--- src/rtl/qpu_trigger_queue.sv ---
// qpu_trigger_queue
//   Multi-channel timed-event dispatcher. Each channel owns a DEPTH-entry
//   FIFO of (timestamp, payload). A channel's head entry fires once the
//   shared time base has reached its timestamp. A fire is a one-cycle valid
//   pulse with a latched payload, plus a sticky per-channel late flag.
//
// Ports
//   clk, rst_n          single clock, async active-low reset
//   i_valid/i_ready     enqueue handshake (i_ready = ~full[i_ch] & ~i_flush)
//   i_ch/i_time/i_data  target channel, fire timestamp, payload
//   i_flush             synchronous clear of all queues and late flags
//   trigger_i_clk       free-running time base
//   trigger_o_clk_ena   timer run request (any channel non-empty)
//   trigger_o_valid     per-channel fire pulse
//   trigger_o_data      per-channel fired payload, channel c at [c*DATA_W +: DATA_W]
//   o_full/o_empty      per-channel FIFO status
//   o_late              sticky: channel fired strictly after its timestamp
module qpu_trigger_queue #(
  parameter int CH_NUM = 4,
  parameter int DATA_W = 8,
  parameter int TIME_W = 32,
  parameter int DEPTH  = 8,
  parameter int CH_W   = (CH_NUM > 1) ? $clog2(CH_NUM) : 1
) (
  input  logic                     clk,
  input  logic                     rst_n,
  input  logic                     i_valid,
  output logic                     i_ready,
  input  logic [CH_W-1:0]          i_ch,
  input  logic [TIME_W-1:0]        i_time,
  input  logic [DATA_W-1:0]        i_data,
  input  logic                     i_flush,
  input  logic [TIME_W-1:0]        trigger_i_clk,
  output logic                     trigger_o_clk_ena,
  output logic [CH_NUM-1:0]        trigger_o_valid,
  output logic [CH_NUM*DATA_W-1:0] trigger_o_data,
  output logic [CH_NUM-1:0]        o_full,
  output logic [CH_NUM-1:0]        o_empty,
  output logic [CH_NUM-1:0]        o_late
);

  localparam int AW = $clog2(DEPTH);
  localparam int PW = AW + 1;

  logic [PW-1:0]     wr_ptr_q [CH_NUM];
  logic [PW-1:0]     wr_ptr_d [CH_NUM];
  logic [PW-1:0]     rd_ptr_q [CH_NUM];
  logic [PW-1:0]     rd_ptr_d [CH_NUM];
  logic [TIME_W-1:0] mem_time_q [CH_NUM][DEPTH];
  logic [DATA_W-1:0] mem_data_q [CH_NUM][DEPTH];

  logic [CH_NUM-1:0]        valid_q, valid_d;
  logic [CH_NUM-1:0]        late_q, late_d;
  logic [CH_NUM*DATA_W-1:0] data_q, data_d;
  logic                     clk_ena_q, clk_ena_d;

  logic [CH_NUM-1:0] full, empty, push, due;
  logic              sel_full;

  // Status flags come straight from the pointer flops, so they reflect an
  // event one cycle after it happens.
  always_comb begin
    full  = '0;
    empty = '0;
    for (int c = 0; c < CH_NUM; c++) begin
      full[c]  = (wr_ptr_q[c][PW-1] != rd_ptr_q[c][PW-1]) &&
                 (wr_ptr_q[c][AW-1:0] == rd_ptr_q[c][AW-1:0]);
      empty[c] = (wr_ptr_q[c] == rd_ptr_q[c]);
    end
  end

  // Out-of-range channels match no entry here, so they are accepted and dropped.
  always_comb begin
    sel_full = 1'b0;
    for (int c = 0; c < CH_NUM; c++) begin
      if (i_ch == CH_W'(c)) sel_full = full[c];
    end
  end

  assign i_ready = ~sel_full & ~i_flush;

  always_comb begin
    logic [TIME_W-1:0] diff;
    valid_d   = '0;
    late_d    = late_q;
    data_d    = data_q;
    clk_ena_d = 1'b0;
    push      = '0;
    due       = '0;
    diff      = '0;
    for (int c = 0; c < CH_NUM; c++) begin
      // Wrap-aware compare: due once the modular difference is non-negative.
      diff    = trigger_i_clk - mem_time_q[c][rd_ptr_q[c][AW-1:0]];
      due[c]  = ~empty[c] & ~diff[TIME_W-1] & ~i_flush;
      push[c] = i_valid & i_ready & (i_ch == CH_W'(c));

      wr_ptr_d[c] = wr_ptr_q[c] + PW'(push[c]);
      rd_ptr_d[c] = rd_ptr_q[c] + PW'(due[c]);

      if (due[c]) begin
        valid_d[c]                  = 1'b1;
        data_d[c*DATA_W +: DATA_W]  = mem_data_q[c][rd_ptr_q[c][AW-1:0]];
        if (diff != '0) late_d[c]   = 1'b1;
      end

      if (i_flush) begin
        wr_ptr_d[c] = '0;
        rd_ptr_d[c] = '0;
        late_d[c]   = 1'b0;
      end

      // Run request follows post-update occupancy.
      if (wr_ptr_d[c] != rd_ptr_d[c]) clk_ena_d = 1'b1;
    end
  end

  always_ff @(posedge clk or negedge rst_n) begin
    if (!rst_n) begin
      for (int c = 0; c < CH_NUM; c++) begin
        wr_ptr_q[c] <= '0;
        rd_ptr_q[c] <= '0;
      end
      valid_q   <= '0;
      late_q    <= '0;
      data_q    <= '0;
      clk_ena_q <= 1'b0;
    end else begin
      for (int c = 0; c < CH_NUM; c++) begin
        wr_ptr_q[c] <= wr_ptr_d[c];
        rd_ptr_q[c] <= rd_ptr_d[c];
      end
      valid_q   <= valid_d;
      late_q    <= late_d;
      data_q    <= data_d;
      clk_ena_q <= clk_ena_d;
    end
  end

  // Entry storage needs no reset: an entry is only read while the FIFO is non-empty.
  always_ff @(posedge clk) begin
    for (int c = 0; c < CH_NUM; c++) begin
      if (push[c]) begin
        mem_time_q[c][wr_ptr_q[c][AW-1:0]] <= i_time;
        mem_data_q[c][wr_ptr_q[c][AW-1:0]] <= i_data;
      end
    end
  end

  assign trigger_o_valid   = valid_q;
  assign trigger_o_data    = data_q;
  assign trigger_o_clk_ena = clk_ena_q;
  assign o_late            = late_q;
  assign o_full            = full;
  assign o_empty           = empty;

endmodule

--- config.mk ---
export PLATFORM = ihp-sg13g2
export DESIGN_NAME = qpu_trigger_queue
export DESIGN_NICKNAME = d
export VERILOG_FILES = /design/src/rtl/qpu_trigger_queue.sv
export SDC_FILE = /design/constraint.sdc
export NUM_CORES = 1
export LEC_CHECK = 0
export BUFFER_PORTS_ARGS = -buffer_cell sg13g2_buf_2
export CAP_MARGIN = 20
export CORE_UTILIZATION = 50
export CTS_CLUSTER_SIZE = 5
export DETAILED_ROUTE_END_ITERATION = 6
export GPL_ROUTABILITY_DRIVEN = 0
export GPL_TIMING_DRIVEN = 0
export PLACE_DENSITY = 0.79
export SLEW_MARGIN = 25
export SYNTH_ARGS = -nofsm -noshare
export SYNTH_HDL_FRONTEND = slang
export SYNTH_SLANG_ARGS = --single-unit
--- constraint.sdc ---
create_clock -name clk -period 9 [get_ports clk]
set_input_delay 1.35 -clock clk [delete_from_list [all_inputs] [get_ports clk]]
set_output_delay 1.35 -clock clk [all_outputs]
set_load 0.05 [all_outputs]
# Yosys cells after proc, flatten, opt, wreduce, memory -nomap -nowiden
# Memories as Yosys holds them, arrays and structs flattened.
# Cells that the tools add are included.
# totals
wordCells	228
mem_bits_rw	1280
out_inout_bits	50
input_bits	78
regBits	73
mem_count	2
# classes
eq_ne	19
bitwise	32
reduce_logical	31
n_mux	102
magnitude_cmp	12
n_addsub	12
# mem_list
name	depth	width	rd	rd_ports_with_merged_regs	wr	line_no	rtl
mem_time_q	4	256	4	0	1	49	logic [TIME_W-1:0] mem_time_q [CH_NUM][DEPTH];
mem_data_q	4	64	4	0	1	50	logic [DATA_W-1:0] mem_data_q [CH_NUM][DEPTH];
# ops
op	count
two-way mux 256 bit	10
OR reduction 256 bit	3
two-way mux 64 bit	10
binary-select mux 32 bit (select 3 bit)	4
demux 32 bit (select 3 bit)	4
two-way mux 32 bit	12
OR reduction 64 bit	3
nonzero test 32 bit	4
subtractor 32 bit	4
binary-select mux 8 bit (select 3 bit)	4
demux 8 bit (select 3 bit)	4
two-way mux 8 bit	12
adder 4 x 1 -> 4 bit	8
>= comparator 4 bit, second input constant	8
two-way mux 4 bit	8
inverter 3 -> 4 bit	8
two-way mux 1 bit	28
equality test 4 bit	4
less-than comparator 4 x 1 -> 1 bit, second input constant	4
!= test 4 bit	4
nonzero test 2 bit	8
bitwise AND 1 bit	14
equality test 3 bit	4
two-way mux 2 bit	6
7 further kinds	30

# Depth between registers and ports, before layout
# Gate-level depths: netlist (run 1).
# logic_depth
depth_word	17
ltp_mapped	26
mapped_depth_nobuf	19

# Least setup slack after synthesis (run 1)
# OpenSTA, ideal clock, no wires.
# synth_path
kind	input -> register
from	in trigger_i_clk[3]
to	reg clk_ena_q (netlist: trigger_o_clk_ena)
setup_time_ns	0.126
cell_stages	23
slack_ns	5.083
arrival_ns	3.791
path_buffers	5
required_ns	8.874
path_cell_list	buf_1 -> inv_1 -> buf_1 -> nor3_1 -> or2_1 -> a221oi_1 -> o21ai_1 -> nor4_1 -> or3_1 -> buf_4 -> a221oi_1 -> nor4_2 -> o21ai_1 -> xnor2_1 -> nand2_2 -> buf_8 -> inv_8 -> and2_2 -> buf_8 -> o21ai_1 -> a221oi_1 -> and4_1 -> o21ai_1
# synth_via
elab_chain_len	11
word_cells_on_any_way	32
classes_between	add/sub (8); eq/ne (4); mux (8); bitwise (12)
# synth_lines
item	line_no	rtl
start, declared	33	input logic [TIME_W-1:0] trigger_i_clk,
subtractor 32 bit	93	diff = trigger_i_clk - mem_time_q[c][rd_ptr_q[c][AW-1:0]];
inverter 1 bit	94	due[c] = ~empty[c] & ~diff[TIME_W-1] & ~i_flush;
bitwise AND 1 bit (2 in series)	94	
net due[0]	57	logic [CH_NUM-1:0] full, empty, push, due;
adder 4 x 1 -> 4 bit	98	rd_ptr_d[c] = rd_ptr_q[c] + PW'(due[c]);
two-way mux 4 bit	106	if (i_flush) begin
!= test 4 bit	113	if (wr_ptr_d[c] != rd_ptr_d[c]) clk_ena_d = 1'b1;
two-way mux 1 bit (4 in series)	113	
net clk_ena_d	55	logic clk_ena_q, clk_ena_d;
end signal, assigned	135	clk_ena_q <= clk_ena_d;
end, declared	55	
# The timed path passes the listed nets, and every way through them passes these cells.
# A chain may end at the register's enable or synchronous reset.

# Final worst setup path (run 1)
# layout_path
from	reg rd_ptr_q[5] in the netlist's numbering
to	reg data_q[22] (netlist: trigger_o_data[22])
# layout_via
elab_chain_len	8
word_cells_on_any_way	13
classes_between	add/sub (1); eq/ne (1); mux (6); bitwise (5)
# layout_lines
item	line_no	rtl
start, declared	47	logic [PW-1:0] rd_ptr_q [CH_NUM];
start signal, assigned by index	130	rd_ptr_q[c] <= rd_ptr_d[c];
inverter 3 -> 4 bit (not written as such)	93, 102	
binary-select mux 32 bit (select 3 bit)	93	
two-way mux 32 bit (not written as such) (2 in series)	93	
subtractor 32 bit	93	
inverter 1 bit	94	
bitwise AND 1 bit (2 in series)	94	
end signal, assigned	134	data_q <= data_d;
end, declared	54	logic [CH_NUM*DATA_W-1:0] data_q, data_d;
# Parallel ways exist; a longest one is shown, timed or not. The select of a mux whose other input is x is not followed.

==> results_tabular.tex, run 1 <==
\begin{tabular}{lr}
\hline
Metric & Value \\
\hline
\multicolumn{2}{l}{\textbf{Routing}} \\
\quad Pre-antenna DRT Iters & 5 \\
\quad \# DRC & 0 \\
\quad Vias & 50.0k \\
\quad DR iter-0 viols & about 4k \\
\quad Via density per instance & 6.73 \\
\quad Routed WL & 330 mm \\
\quad Post-detailed-route wirelength per cell & between 40 and 50 um \\
\quad Routed Antenna Nets & 0 \\
\multicolumn{2}{l}{\textbf{Power and ir drop}} \\
\quad Cell Pwr Density & $\sim$120 nW/um\^{}2 \\
\quad Cell Int Power & 15.8 mW \\
\quad Clock share of power & 45.5\% \\
\quad Net Sw Frac & 18.9\% \\
\quad Switching pwr & between 3 and 4 mW \\
\quad Leak pwr & 7080 nW \\
\quad Final total power & 19.4 mW \\
\quad Share of power burned in combinational logic & 9.7\% \\
\quad Flop pwr share & between 40\% and 50\% \\
\quad Highest ir drop seen on vdd & 5350 uV \\
\multicolumn{2}{l}{\textbf{Global route}} \\
\quad Overflow after GRT & 0 \\
\quad Number of antenna violations at the first check in global routing & 8 \\
\quad Total global-route track usage & 14.5\% \\
\quad Wire length of the first global-routing pass & $\sim$460 mm \\
\quad Number of global-route vias before repair & 49.8k \\
\quad Maximum number of pins on one net before global-route repair & 17 \\
\multicolumn{2}{l}{\textbf{Place}} \\
\quad Count of input and output buffers & 57 \\
\quad DP Wirelength & 254 mm \\
\multicolumn{2}{l}{\textbf{Final layout}} \\
\quad Area growth from synthesis to layout & 24.7\% \\
\quad Number of nets in the layout & between 7k and 8k \\
\quad Layout cell share with drive strength beyond 1 & 8.32\% \\
\multicolumn{2}{l}{\textbf{Critical path}} \\
\quad Startpoint type of the worst setup path & register \\
\quad Worst-path cell with the longest stage delay & sg13g2\_nor4\_1 \\
\quad Maximum fanout along the worst path & 8 \\
\quad Most frequent cell on the critical path & sg13g2\_buf\_1 \\
\quad First element of the critical path & rd\_ptr\_q[5] \\
\quad Slowest Stage Delay on Critical Path & approximately 460 ps \\
\quad Kind of cell adding the most delay to the critical path & buffers and inverters \\
\quad Source of the worst register-to-register timing path & rd\_ptr\_q[5] \\
\quad Flop2flop setup slack & 2630 ps \\
\quad Worst setup path class & register to register \\
\quad Arrival time worst endpoint & 6690 ps \\
\quad Critical path capture point type & register \\
\quad Count of buffering cells on the critical path with inverters included & 13 \\
\quad Worst EP required & a little over 9000 ps \\
\multicolumn{2}{l}{\textbf{Die}} \\
\quad Initial Utilization & 50.5\% \\
\quad Total die area & 286000 um\^{}2 \\
\quad Placement row count & 131 \\
\quad Top Ports & 128 \\
\quad Chip width & 535 um \\
\quad Core region area & 247000 um\^{}2 \\
\quad Number of tap cells inserted & 0 \\
\quad Vertical die dimension & 535 um \\
\multicolumn{2}{l}{\textbf{Yosys}} \\
\quad Register area share after synthesis & a little over half \\
\quad Register bit total from synthesis & 1353 \\
\quad Flip-flop cell with the highest count after synthesis & sg13g2\_dfrbpq\_1 \\
\quad Synthesis Warnings & 1 \\
\quad Synthesized area divided by synthesized cell count & around 24 um\^{}2 \\
\quad Post-synthesis instance area & 125000 um\^{}2 \\
\quad Cell types with the largest area share after synthesis & sg13g2\_dfrbpq\_1, sg13g2\_mux2\_1, sg13g2\_mux4\_1 \\
\quad Count of mapped cells out of synthesis & 5266 \\
\quad Yosys cell types & slightly above 40 \\
\quad Top cell type's share of synthesized area & 53.1\% \\
\quad Library cell occupying the most area in the post-synthesis netlist & sg13g2\_dfrbpq\_1 \\
\multicolumn{2}{l}{\textbf{Clock tree}} \\
\quad Max Root-Sink Buffers & 4 \\
\quad CTS tree & done \\
\quad Quantity of hold-fixing buffers added after cts & 0 \\
\quad Clock H-tree levels & 6 \\
\quad Post-CTS setup buffer count & 0 \\
\quad CTS Sinks & between 1k and 1.5k \\
\quad Root buffer cell & sg13g2\_buf\_16 \\
\quad Cells resized by post-CTS repair & 0 \\
\quad Clock latency reported for the late side of the worst-skew pair & 460 ps \\
\quad Clock-pin transition on the worst setup and hold timing paths & $\sim$20 ps \\
\quad Clock buffers created by TritonCTS & 352 \\
\multicolumn{2}{l}{\textbf{Timing}} \\
\quad Setup violations, final & 0 \\
\quad Fin. Hold Viols & 0 \\
\quad Post-Route Hold Slack & 288 ps \\
\quad RSZ-0062 raised after global routing & no \\
\quad Pins over their fanout limit & 1 \\
\quad Aggregate negative setup slack & 0 ps \\
\quad Peak Freq & 0.157 GHz \\
\quad Slew at the pin closest to its max-slew limit & just over 900 ps \\
\quad Setup Skew & about 38 ps \\
\quad Portion of the clock cycle consumed by the worst path in the final layout & 70.8\% \\
\quad Number of slew-limit violations in the final report & 0 \\
\quad Clock period minus final worst setup slack & 6370 ps \\
\quad Slew margin rel. & 63.5\% \\
\multicolumn{2}{l}{\textbf{Hold path}} \\
\quad Startpoint of the lowest-slack hold path & trigger\_o\_data[16] \\
\quad Path category of the worst min-delay check & register to register \\
\multicolumn{2}{l}{\textbf{Run status}} \\
\quad Failing checks & fanout limit \\
\quad Run status & complete, but fails checks \\
\multicolumn{2}{l}{\textbf{Job}} \\
\quad Number of maximum-capacitance violations & 0 \\
\hline
\end{tabular}
-- tightest hold or removal path: stages (launching register included) --
cell	delay, ps
sg13g2_dfrbpq_1	170
sg13g2_nand2_1	40
sg13g2_o21ai_1	40
-- kinds of logic (layout without fill, tap and decap cells) --
| family | count (synthesis) | in the layout | synth area share (%) |
|---|---|---|---|
| buffers and inverters | 736 | 1607 | 5.05 |
| and+or+nand+nor | 798 | 798 | 5.63 |
| DFF | 1353 | 1353 | 53.1 |
| other | 1 | 1283 | 0.00581 |
| muxes | 1776 | 1776 | 30.7 |
| xor gates and xnor gates | 204 | 204 | 2.37 |
| AOI/OAI and AO/OA | 398 | 398 | 3.15 |
-- routing by layer --
layer | up-vias | routed length (um) | track usage (%) | part of all wire, %
Metal3 | 2347 | 149000 | 23.9 | 45
Metal4 | 124 | 22700 | 1.48 | 6.9
Metal5 | - | 1670 | 0.0365 | 0.51
Metal2 | 24200 | 156000 | 33.3 | 47
Metal1 | 23300 | - | - | -
-- stage by stage --
step / worst slack (ps) / std cells / utilization (%) / area (um^2)
global placement: 3900 / 6602 / 54.5 / 135000
global route: 2350 / 7416 / 63.0 / 156000
floorplan: 5080 / 6545 / - / 134000
finish: 2630 / 7419 / 63.0 / 156000
detailed placement: 2700 / 7017 / 55.7 / 138000
CTS: 2720 / 7415 / 63.0 / 156000
-- sequential cells by signal, indices dropped and copies added (netlist names) --
register / cells
trigger_o_clk_ena: 1
trigger_o_valid: 4
trigger_o_data: 32
mem_time_q: 1024
o_late: 4
mem_data_q: 256
rd_ptr_q: 16
wr_ptr_q: 16
-- synth_stat cells (34+ instances only) --
| cell type | instances |
|---|---|
| sg13g2_a22oi_1 | 35 |
| sg13g2_nor2_1 | 162 |
| sg13g2_buf_1 | 496 |
| sg13g2_dfrbpq_1 | 1353 |
| sg13g2_a21oi_1 | 132 |
| sg13g2_nor3_1 | 78 |
| sg13g2_or2_1 | 35 |
| sg13g2_nand2_1 | 177 |
| sg13g2_nor2b_1 | 54 |
| sg13g2_nand3_1 | 82 |
| sg13g2_o21ai_1 | 172 |
| sg13g2_mux2_1 | 1466 |
| sg13g2_buf_2 | 74 |
| sg13g2_inv_1 | 92 |
| sg13g2_and2_1 | 54 |
| sg13g2_mux4_1 | 309 |
| sg13g2_buf_4 | 34 |
| sg13g2_xnor2_1 | 172 |
-- power groups by stage --
stage	registers, mW	logic, mW	clock network [mW]
after floorplan	8.83	1.20	0
after global placement	8.74	1.73	0
after detailed placement	8.76	1.81	0
after CTS	8.70	1.83	8.80
after global routing	8.73	2.00	9.06
final	8.71	1.88	8.86
-- cells in the final DEF (no fill, tap or decap), types with 34 or more instances in the layout --
master	n
sg13g2_inv_1	92
sg13g2_mux4_1	309
sg13g2_buf_16	407
sg13g2_nor2_1	162
sg13g2_nand2_1	177
sg13g2_mux2_1	1466
sg13g2_a21oi_1	132
sg13g2_buf_4	34
sg13g2_or2_1	35
sg13g2_buf_1	911
sg13g2_nor2b_1	54
sg13g2_o21ai_1	172
sg13g2_nand3_1	82
sg13g2_and2_1	54
sg13g2_buf_2	131
sg13g2_nor3_1	78
sg13g2_xnor2_1	172
sg13g2_dfrbpq_1	1353
sg13g2_a22oi_1	35
sg13g2_tiehi	1280
-- final timing paths --
path                                 endpoint  cells after the start
min                        trigger_o_data[16]                      2
min in group asynchronous         rd_ptr_q[3]                      2
max                        trigger_o_data[22]                     26
max in group asynchronous         rd_ptr_q[2]                      4
max reg2reg                trigger_o_data[22]                     26
min reg2reg                trigger_o_data[16]                      2
-- final cells by class --
cell class	instances	area, um^2
buffer	636	5740
antenna	3	16.3
clock buffer	397	18000
fill	10700	91400
tie	1280	9290
inverter	100	573
sequential	1353	66300
clock inverter	1	7.26
multi-input combinational	3176	52300
timing repair buffer	473	3550
No activity file was read; power rests on OpenSTA's default activity.
==> run 2: changes to the inputs <==
Settings changed: PLACE_DENSITY 0.79 to 0.82.
Clock period 9 ns to 5.3 ns, I/O delays scaled along.
==> run 2 against run 1 <==
- the run still ends with fanout limit unresolved
- clock power is 69% higher
- via count is 0.90% higher
- critical endpoint is now trigger_o_clk_ena
- maximum frequency is 24% higher
- non-clock buffer count is 4 higher
- largest cell class unchanged
- setup slack worse by 2500 ps
==> results_tabular.tex, run 2 (synthesis results as in run 1) <==
\begin{tabular}{lr}
\hline
Metric & Value \\
\hline
\multicolumn{2}{l}{\textbf{Clock tree}} \\
\quad Clock H-tree levels & 6 \\
\quad Max Root-Sink Buffers & 4 \\
\quad Quantity of hold-fixing buffers added after cts & 0 \\
\quad Clock-pin transition on the worst setup and hold timing paths & 20 ps \\
\quad CTS tree & done \\
\quad CTS Sinks & 1353 \\
\quad Clock latency reported for the late side of the worst-skew pair & 450 ps \\
\quad Root buffer cell & sg13g2\_buf\_16 \\
\quad Clock buffers created by TritonCTS & 352 \\
\multicolumn{2}{l}{\textbf{Die}} \\
\quad Vertical die dimension & 535 um \\
\quad Placement row count & about 130 \\
\quad Chip width & 535 um \\
\quad Core region area & around 250000 um\^{}2 \\
\quad Number of tap cells inserted & 0 \\
\quad Top Ports & 128 \\
\quad Total die area & 286000 um\^{}2 \\
\quad Initial Utilization & 50.5\% \\
\multicolumn{2}{l}{\textbf{Critical path}} \\
\quad Worst setup path class & register to register \\
\quad Startpoint type of the worst setup path & register \\
\quad Worst EP required & 5580 ps \\
\quad Logic depth of the worst path, buffers included & 27 \\
\quad Worst-path cell with the longest stage delay & sg13g2\_buf\_1 \\
\quad Count of buffering cells on the critical path with inverters included & 9 \\
\quad Flop2flop setup slack & 140 ps \\
\quad Slowest Stage Delay on Critical Path & 440 ps \\
\quad Critical path capture point type & register \\
\quad Source of the worst register-to-register timing path & rd\_ptr\_q[14] \\
\quad Kind of cell adding the most delay to the critical path & compound AO/OA/AOI/OAI gates \\
\quad Arrival time worst endpoint & about 5400 ps \\
\quad End of the worst register-to-register path & trigger\_o\_clk\_ena \\
\quad First element of the critical path & rd\_ptr\_q[14] \\
\quad Cell count of the worst reg-to-reg path & 27 \\
\quad Maximum fanout along the worst path & 8 \\
\quad Worst setup endpoint & trigger\_o\_clk\_ena \\
\multicolumn{2}{l}{\textbf{Timing}} \\
\quad Slew margin rel. & 68.8\% \\
\quad Clock period minus final worst setup slack & 5160 ps \\
\quad Fin. Hold Viols & 0 \\
\quad Portion of the clock cycle consumed by the worst path in the final layout & between 90 and 100\% \\
\quad Number of slew-limit violations in the final report & 0 \\
\quad Setup violations, final & 0 \\
\quad Setup Skew & between 30 and 40 ps \\
\quad Pins over their fanout limit & 1 \\
\quad Slew at the pin closest to its max-slew limit & 782 ps \\
\quad Peak Freq & 0.194 GHz \\
\multicolumn{2}{l}{\textbf{Final layout}} \\
\quad Count of fill cells added during filler insertion & 10.6k \\
\quad Highest-count cells in the layout ignoring fill and taps & sg13g2\_mux2\_1, sg13g2\_dfrbpq\_1, sg13g2\_tiehi \\
\quad Layout cell share with drive strength beyond 1 & 8.81\% \\
\quad Multi-input logic area & approximately 52000 um\^{}2 \\
\quad Cell area after layout & around 160000 um\^{}2 \\
\quad Number of nets in the layout & 7454 \\
\quad FF+latch area & 66300 um\^{}2 \\
\quad Most common cell after layout, fill and taps aside & sg13g2\_mux2\_1 \\
\quad Area growth from synthesis to layout & 24.8\% \\
\quad Largest register FFs & 1024 \\
\multicolumn{2}{l}{\textbf{Power and ir drop}} \\
\quad Highest ir drop seen on vdd & approximately 4500 uV \\
\quad Clock share of power & between 40\% and 50\% \\
\quad Share of power burned in combinational logic & under 10\% \\
\quad Flop pwr share & 44.8\% \\
\quad Cell Int Power & around 27 mW \\
\quad Net Sw Frac & 19.0\% \\
\quad Leak pwr & between 7000 and 8000 nW \\
\quad Cell Pwr Density & 212 nW/um\^{}2 \\
\quad Switching pwr & 6.27 mW \\
\quad Final total power & 33.0 mW \\
\multicolumn{2}{l}{\textbf{Global route}} \\
\quad Wire length of the first global-routing pass & 463 mm \\
\quad Number of global-route vias before repair & 50.6k \\
\quad Number of antenna violations at the first check in global routing & 5 \\
\quad Overflow after GRT & 0 \\
\quad Maximum number of pins on one net before global-route repair & 17 \\
\quad Total global-route track usage & 14.6\% \\
\multicolumn{2}{l}{\textbf{Place}} \\
\quad Count of input and output buffers & 57 \\
\quad DP Wirelength & 253 mm \\
\quad Total placed instance area & 138000 um\^{}2 \\
\multicolumn{2}{l}{\textbf{Routing}} \\
\quad \# DRC & 0 \\
\quad Highest metal layer used by the detailed router & Metal5 \\
\quad Vias & 50.4k \\
\quad Routed WL & 333 mm \\
\quad Routed Antenna Nets & 0 \\
\quad Metal2 Routed Length & 157 mm \\
\quad Routed Metal3 length & 147 mm \\
\quad Pre-antenna DRT Iters & 6 \\
\quad Detail Route Metal4 WL & 26.4 mm \\
\quad DR iter-0 viols & just over 4k \\
\quad Via density per instance & approximately 6.8 \\
\quad Post-detailed-route wirelength per cell & roughly 45 um \\
\multicolumn{2}{l}{\textbf{Hold path}} \\
\quad Path category of the worst min-delay check & register to register \\
\multicolumn{2}{l}{\textbf{Job}} \\
\quad Number of maximum-capacitance violations & 0 \\
\multicolumn{2}{l}{\textbf{Run status}} \\
\quad Failing checks & fanout limit \\
\quad Run status & complete, but fails checks \\
\hline
\end{tabular}
[run 2: cell types whose count changed in the layout (fill, tap and decap cells not counted), sizes merged]
| cell | previous run | this run |
|---|---|---|
| antennanp | 3 | 4 |
| buf | 1506 | 1510 |
[run 2: layout make-up]
class	instances	area share, %
repair buffers	477	2.35
flip-flops and latches	1353	42.5
plain buffers	636	3.68
tie cells	1280	5.96
clock buffers	397	11.5
clock inverters	1	0.00465
diodes	4	0.0140
inverters	100	0.370
multi-input cells	3176	33.6
[run 2: timing repair]
item                                    4_1_cts  5_1_grt
setup buffers                                 0        5
pin swaps                                     0        4
endpoints found under the setup margin      377       44
gates cloned                                  0        0
gates resized for setup                      24       20
[run 2: power by group through the flow]
stage	sequential [mW]	clock, mW	combinational, mW
2_1_floorplan	15.0	0	2.04
4_1_cts	14.8	14.9	3.12
6_report	14.8	15.0	3.24
3_3_place_gp	14.8	0	2.93
5_1_grt	14.8	15.4	3.43
3_5_place_dp	14.9	0	3.07
[run 2: routing by layer]
metal | track usage, % | vias to the layer above
Metal5 | 0.317 | -
Metal4 | 2.04 | 135
Metal3 | 23.4 | 2550
Metal2 | 33.7 | 24400
Metal1 | - | 23300
[run 2: how the worst min path moves through the flow]
stage	start	cells past startpoint	to
detailed placement	trigger_o_data[31]	2	trigger_o_data[31]
global placement	trigger_o_data[14]	2	trigger_o_data[14]
finish	trigger_o_data[21]	2	trigger_o_data[21]
floorplan	mem_data_q[2][24]	1	mem_data_q[2][24]
global route	trigger_o_data[21]	2	trigger_o_data[21]
CTS	trigger_o_data[31]	2	trigger_o_data[31]
[run 2: stage by stage]
step | cells | setup WS [ps] | utilization [%] | hold slack [ps] | TNS (ps)
CTS | 7415 | 3.75 | 63.0 | 285 | 0
global route | 7421 | -18.9 | 63.1 | 300 | -18.9
finish | 7424 | 143 | 63.1 | 285 | 0
global placement | 6602 | 762 | 54.5 | 272 | 0
floorplan | 6545 | 1940 | - | 299 | 0
detailed placement | 7017 | -893 | 55.7 | 278 | -29960
[run 2: worst min-delay path: stages, from the launching register on]
cell             delay (ps)
sg13g2_dfrbpq_1         170
sg13g2_nand2_1           40
sg13g2_o21ai_1           40
==> run 3: changes to the inputs <==
Settings changed: ABC_AREA from default to 1.
==> run 3 against run 2 <==
- the run still ends with fanout limit unresolved
- global-route usage increased by 1.9 points
- worst hold slack got worse by 1.4 ps
- first-iteration DRC count increased by 62%
- total power decreased by 2.1%
- sequential cell count unchanged
- clock-buffer cell count unchanged
- cell area increased by 4.9%
- via count increased by 41%
- critical path type unchanged
- largest cell class unchanged
- largest power group unchanged
==> results_tabular.tex, run 3 <==
\begin{tabular}{lr}
\hline
Metric & Value \\
\hline
\multicolumn{2}{l}{\textbf{Global route}} \\
\quad Overflow after GRT & 0 \\
\quad Wire length of the first global-routing pass & 552 mm \\
\quad Number of antenna violations at the first check in global routing & 7 \\
\quad Maximum number of pins on one net before global-route repair & 17 \\
\quad Total global-route track usage & 16.5\% \\
\quad Number of global-route vias before repair & around 67k \\
\multicolumn{2}{l}{\textbf{Yosys}} \\
\quad Flip-flop cell with the highest count after synthesis & sg13g2\_dfrbpq\_1 \\
\quad Most frequent cells after synthesis & sg13g2\_nand2\_1, sg13g2\_o21ai\_1, sg13g2\_dfrbpq\_1, sg13g2\_nand3\_1, sg13g2\_a21oi\_1 \\
\quad Register area share after synthesis & 51.3\% \\
\quad Synthesized area divided by synthesized cell count & 15.1 um\^{}2 \\
\quad Yosys cell types & 37 \\
\quad Cell types with the largest area share after synthesis & sg13g2\_dfrbpq\_1, sg13g2\_o21ai\_1, sg13g2\_nand2\_1 \\
\quad Library cell occupying the most area in the post-synthesis netlist & sg13g2\_dfrbpq\_1 \\
\quad Most used standard cell by instance count after synthesis & sg13g2\_nand2\_1 \\
\quad Synthesis Warnings & 1 \\
\quad Post-synthesis instance area & 129000 um\^{}2 \\
\quad Register bit total from synthesis & 1353 \\
\quad Count of mapped cells out of synthesis & 8535 \\
\quad Top cell type's share of synthesized area & 51.3\% \\
\multicolumn{2}{l}{\textbf{Clock tree}} \\
\quad CTS Sinks & 1353 \\
\quad Max Root-Sink Buffers & 4 \\
\quad Clock buffers created by TritonCTS & 352 \\
\quad Clock-pin transition on the worst setup and hold timing paths & $\sim$20 ps \\
\quad Clock H-tree levels & 6 \\
\quad CTS tree & done \\
\quad Root buffer cell & sg13g2\_buf\_16 \\
\quad Quantity of hold-fixing buffers added after cts & 0 \\
\quad Clock latency reported for the late side of the worst-skew pair & about 460 ps \\
\multicolumn{2}{l}{\textbf{Critical path}} \\
\quad Worst EP required & 5630 ps \\
\quad Worst-path cell with the longest stage delay & sg13g2\_dfrbpq\_1 \\
\quad Logic depth of the worst path, buffers included & 48 \\
\quad Critical path capture point type & register \\
\quad Cell count of the worst reg-to-reg path & 48 \\
\quad Worst setup path class & register to register \\
\quad Slowest Stage Delay on Critical Path & 200 ps \\
\quad Maximum fanout along the worst path & 8 \\
\quad Startpoint type of the worst setup path & register \\
\quad Count of buffering cells on the critical path with inverters included & 32 \\
\quad Most frequent cell on the critical path & sg13g2\_buf\_4 \\
\quad Kind of cell adding the most delay to the critical path & buffers and inverters \\
\quad Arrival time worst endpoint & approximately 5500 ps \\
\multicolumn{2}{l}{\textbf{Timing}} \\
\quad Fin. Hold Viols & 0 \\
\quad Peak Freq & just under 0.2 GHz \\
\quad Pins over their fanout limit & 3 \\
\quad Slew at the pin closest to its max-slew limit & 583 ps \\
\quad Setup Skew & about 52 ps \\
\quad Slew margin rel. & about three quarters \\
\quad Setup violations, final & 0 \\
\quad Clock period minus final worst setup slack & between 5000 and 6000 ps \\
\quad Portion of the clock cycle consumed by the worst path in the final layout & 96.6\% \\
\quad Number of slew-limit violations in the final report & 0 \\
\quad Final worst-path setup slack & 180 ps \\
\multicolumn{2}{l}{\textbf{Run status}} \\
\quad Run status & complete, but fails checks \\
\quad Failing checks & fanout limit \\
\multicolumn{2}{l}{\textbf{Routing}} \\
\quad \# DRC & 0 \\
\quad Routed Metal3 length & between 150 and 200 mm \\
\quad Pre-antenna DRT Iters & 5 \\
\quad Post-detailed-route wirelength per cell & about 35 um \\
\quad Metal2 Routed Length & 166 mm \\
\quad Routed WL & 389 mm \\
\quad Vias & approximately 71k \\
\quad DR iter-0 viols & roughly 6.7k \\
\quad Routed Antenna Nets & 0 \\
\quad Via density per instance & 6.48 \\
\quad Detail Route Metal4 WL & approximately 50 mm \\
\multicolumn{2}{l}{\textbf{Final layout}} \\
\quad Number of nets in the layout & 11.0k \\
\quad Largest register FFs & $\sim$1.0k \\
\quad Most common cell after layout, fill and taps aside & sg13g2\_nand2\_1 \\
\quad Highest-count cells in the layout ignoring fill and taps & sg13g2\_nand2\_1, sg13g2\_o21ai\_1, sg13g2\_dfrbpq\_1 \\
\quad Utilization after layout & 63.6\% \\
\quad Area growth from synthesis to layout & 26.7\% \\
\quad Cell area after layout & around 160000 um\^{}2 \\
\quad Layout cell share with drive strength beyond 1 & between 10\% and 20\% \\
\multicolumn{2}{l}{\textbf{Place}} \\
\quad DP Wirelength & 301 mm \\
\quad Pre-CTS worst setup slack & -2290 ps \\
\quad Count of input and output buffers & 101 \\
\quad Total placed instance area & roughly 140000 um\^{}2 \\
\multicolumn{2}{l}{\textbf{Power and ir drop}} \\
\quad Cell Pwr Density & 198 nW/um\^{}2 \\
\quad Leak pwr & 7160 nW \\
\quad Highest ir drop seen on vdd & 6300 uV \\
\multicolumn{2}{l}{\textbf{Die}} \\
\quad Total die area & 295000 um\^{}2 \\
\quad Number of tap cells inserted & 0 \\
\quad Core region area & between 200000 and 300000 um\^{}2 \\
\quad Top Ports & 128 \\
\quad Vertical die dimension & 543 um \\
\quad Placement row count & 134 \\
\quad Chip width & 543 um \\
\quad Initial Utilization & $\sim$50\% \\
\multicolumn{2}{l}{\textbf{Hold path}} \\
\quad Depth of the worst hold-timing path & 2 \\
\quad Path category of the worst min-delay check & register to register \\
\multicolumn{2}{l}{\textbf{Job}} \\
\quad Number of maximum-capacitance violations & 0 \\
\hline
\end{tabular}
run 3: changes by cell type in the layout (fill, tap and decap cells not counted), moves of 139 or more:
cell,previous run,this run
sg13g2_a21oi_1,132,645
sg13g2_inv_1,92,542
sg13g2_mux2_1,1466,0
sg13g2_mux4_1,309,0
sg13g2_nand2_1,177,1636
sg13g2_nand2_2,2,141
sg13g2_nand2b_1,32,535
sg13g2_nand3_1,82,722
sg13g2_nor2_1,162,366
sg13g2_o21ai_1,172,1452
run 3: routing by layer:
layer | track usage (%) | share of wire [%]
Metal2 | 36.8 | 43
Metal3 | 26.3 | 43
Metal4 | 3.61 | 13
Metal5 | 0.390 | 1.1
run 3: final timing paths:
path / from / endpoint / slack [ps]
worst max-delay path: rd_ptr_q[2] / trigger_o_clk_ena / 180
worst min-delay path: mem_time_q[0][103] / mem_time_q[0][103] / 280
worst max register to register: rd_ptr_q[2] / trigger_o_clk_ena / 180
worst min register to register: mem_time_q[0][103] / mem_time_q[0][103] / 280
max in group asynchronous: rst_n / trigger_o_data[21] / 3750
min in group asynchronous: rst_n / trigger_o_valid[0] / 920
run 3: repair_timing:
item                                   in CTS  in global routing
setup endpoints to repair                1346               1157
pin swaps                                  17                 33
setup buffers                               8                 18
resized for setup                         197                136
endpoints found under the hold margin       0                  0
run 3: cell type report:
cell class,instances,area (um^2)
Buffer,732,8820
Sequential cell,1353,66300
Fill cell,12100,93700
Multi-Input combinational cell,5871,51000
Inverter,578,3350
Clock inverter,1,7.26
Timing Repair Buffer,771,6760
Clock buffer,397,18000
Antenna cell,3,16.3
Tie cell,1280,9290
run 3: worst reg2reg max path, delay by kind of cell, from the launching register on:
| kind | cells | stage delay [ps] |
|---|---|---|
| AO/OA/AOI/OAI | 3 | 330 |
| XOR/XNOR | 1 | 80 |
| buffers and inverters | 32 | 3320 |
| flip-flops | 1 | 200 |
| AND/OR/NAND/NOR | 12 | 1050 |
run 3: stage by stage:
step	hold WS (ps)	TNS, ps	cells	power, mW
final	283	0	11000	32.3
after global routing	276	-102	11000	32.9
after CTS	286	0	11000	32.1
after detailed placement	278	-761300	10600	17.2
after global placement	275	0	9915	17.0
after floorplan	266	0	9814	16.4
run 3: logic make-up (layout without fill, tap and decap cells):
kind of cell	after synthesis	in the layout	synth area share [%]
buffers and inverters	1310	2479	9.30
AOI/OAI and AO/OA	2191	2191	15.6
other	1	1283	0.00562
and+or+nand+nor	3603	3603	22.9
DFF	1353	1353	51.3
xor gates and xnor gates	77	77	0.866
run 3: report_power, final:
| part | total, mW | switching [mW] | internal, mW |
|---|---|---|---|
| clock | 15.1 | 4.24 | 10.9 |
| sequential | 14.7 | 0.185 | 14.5 |
| combinational | 2.54 | 1.70 | 0.838 |
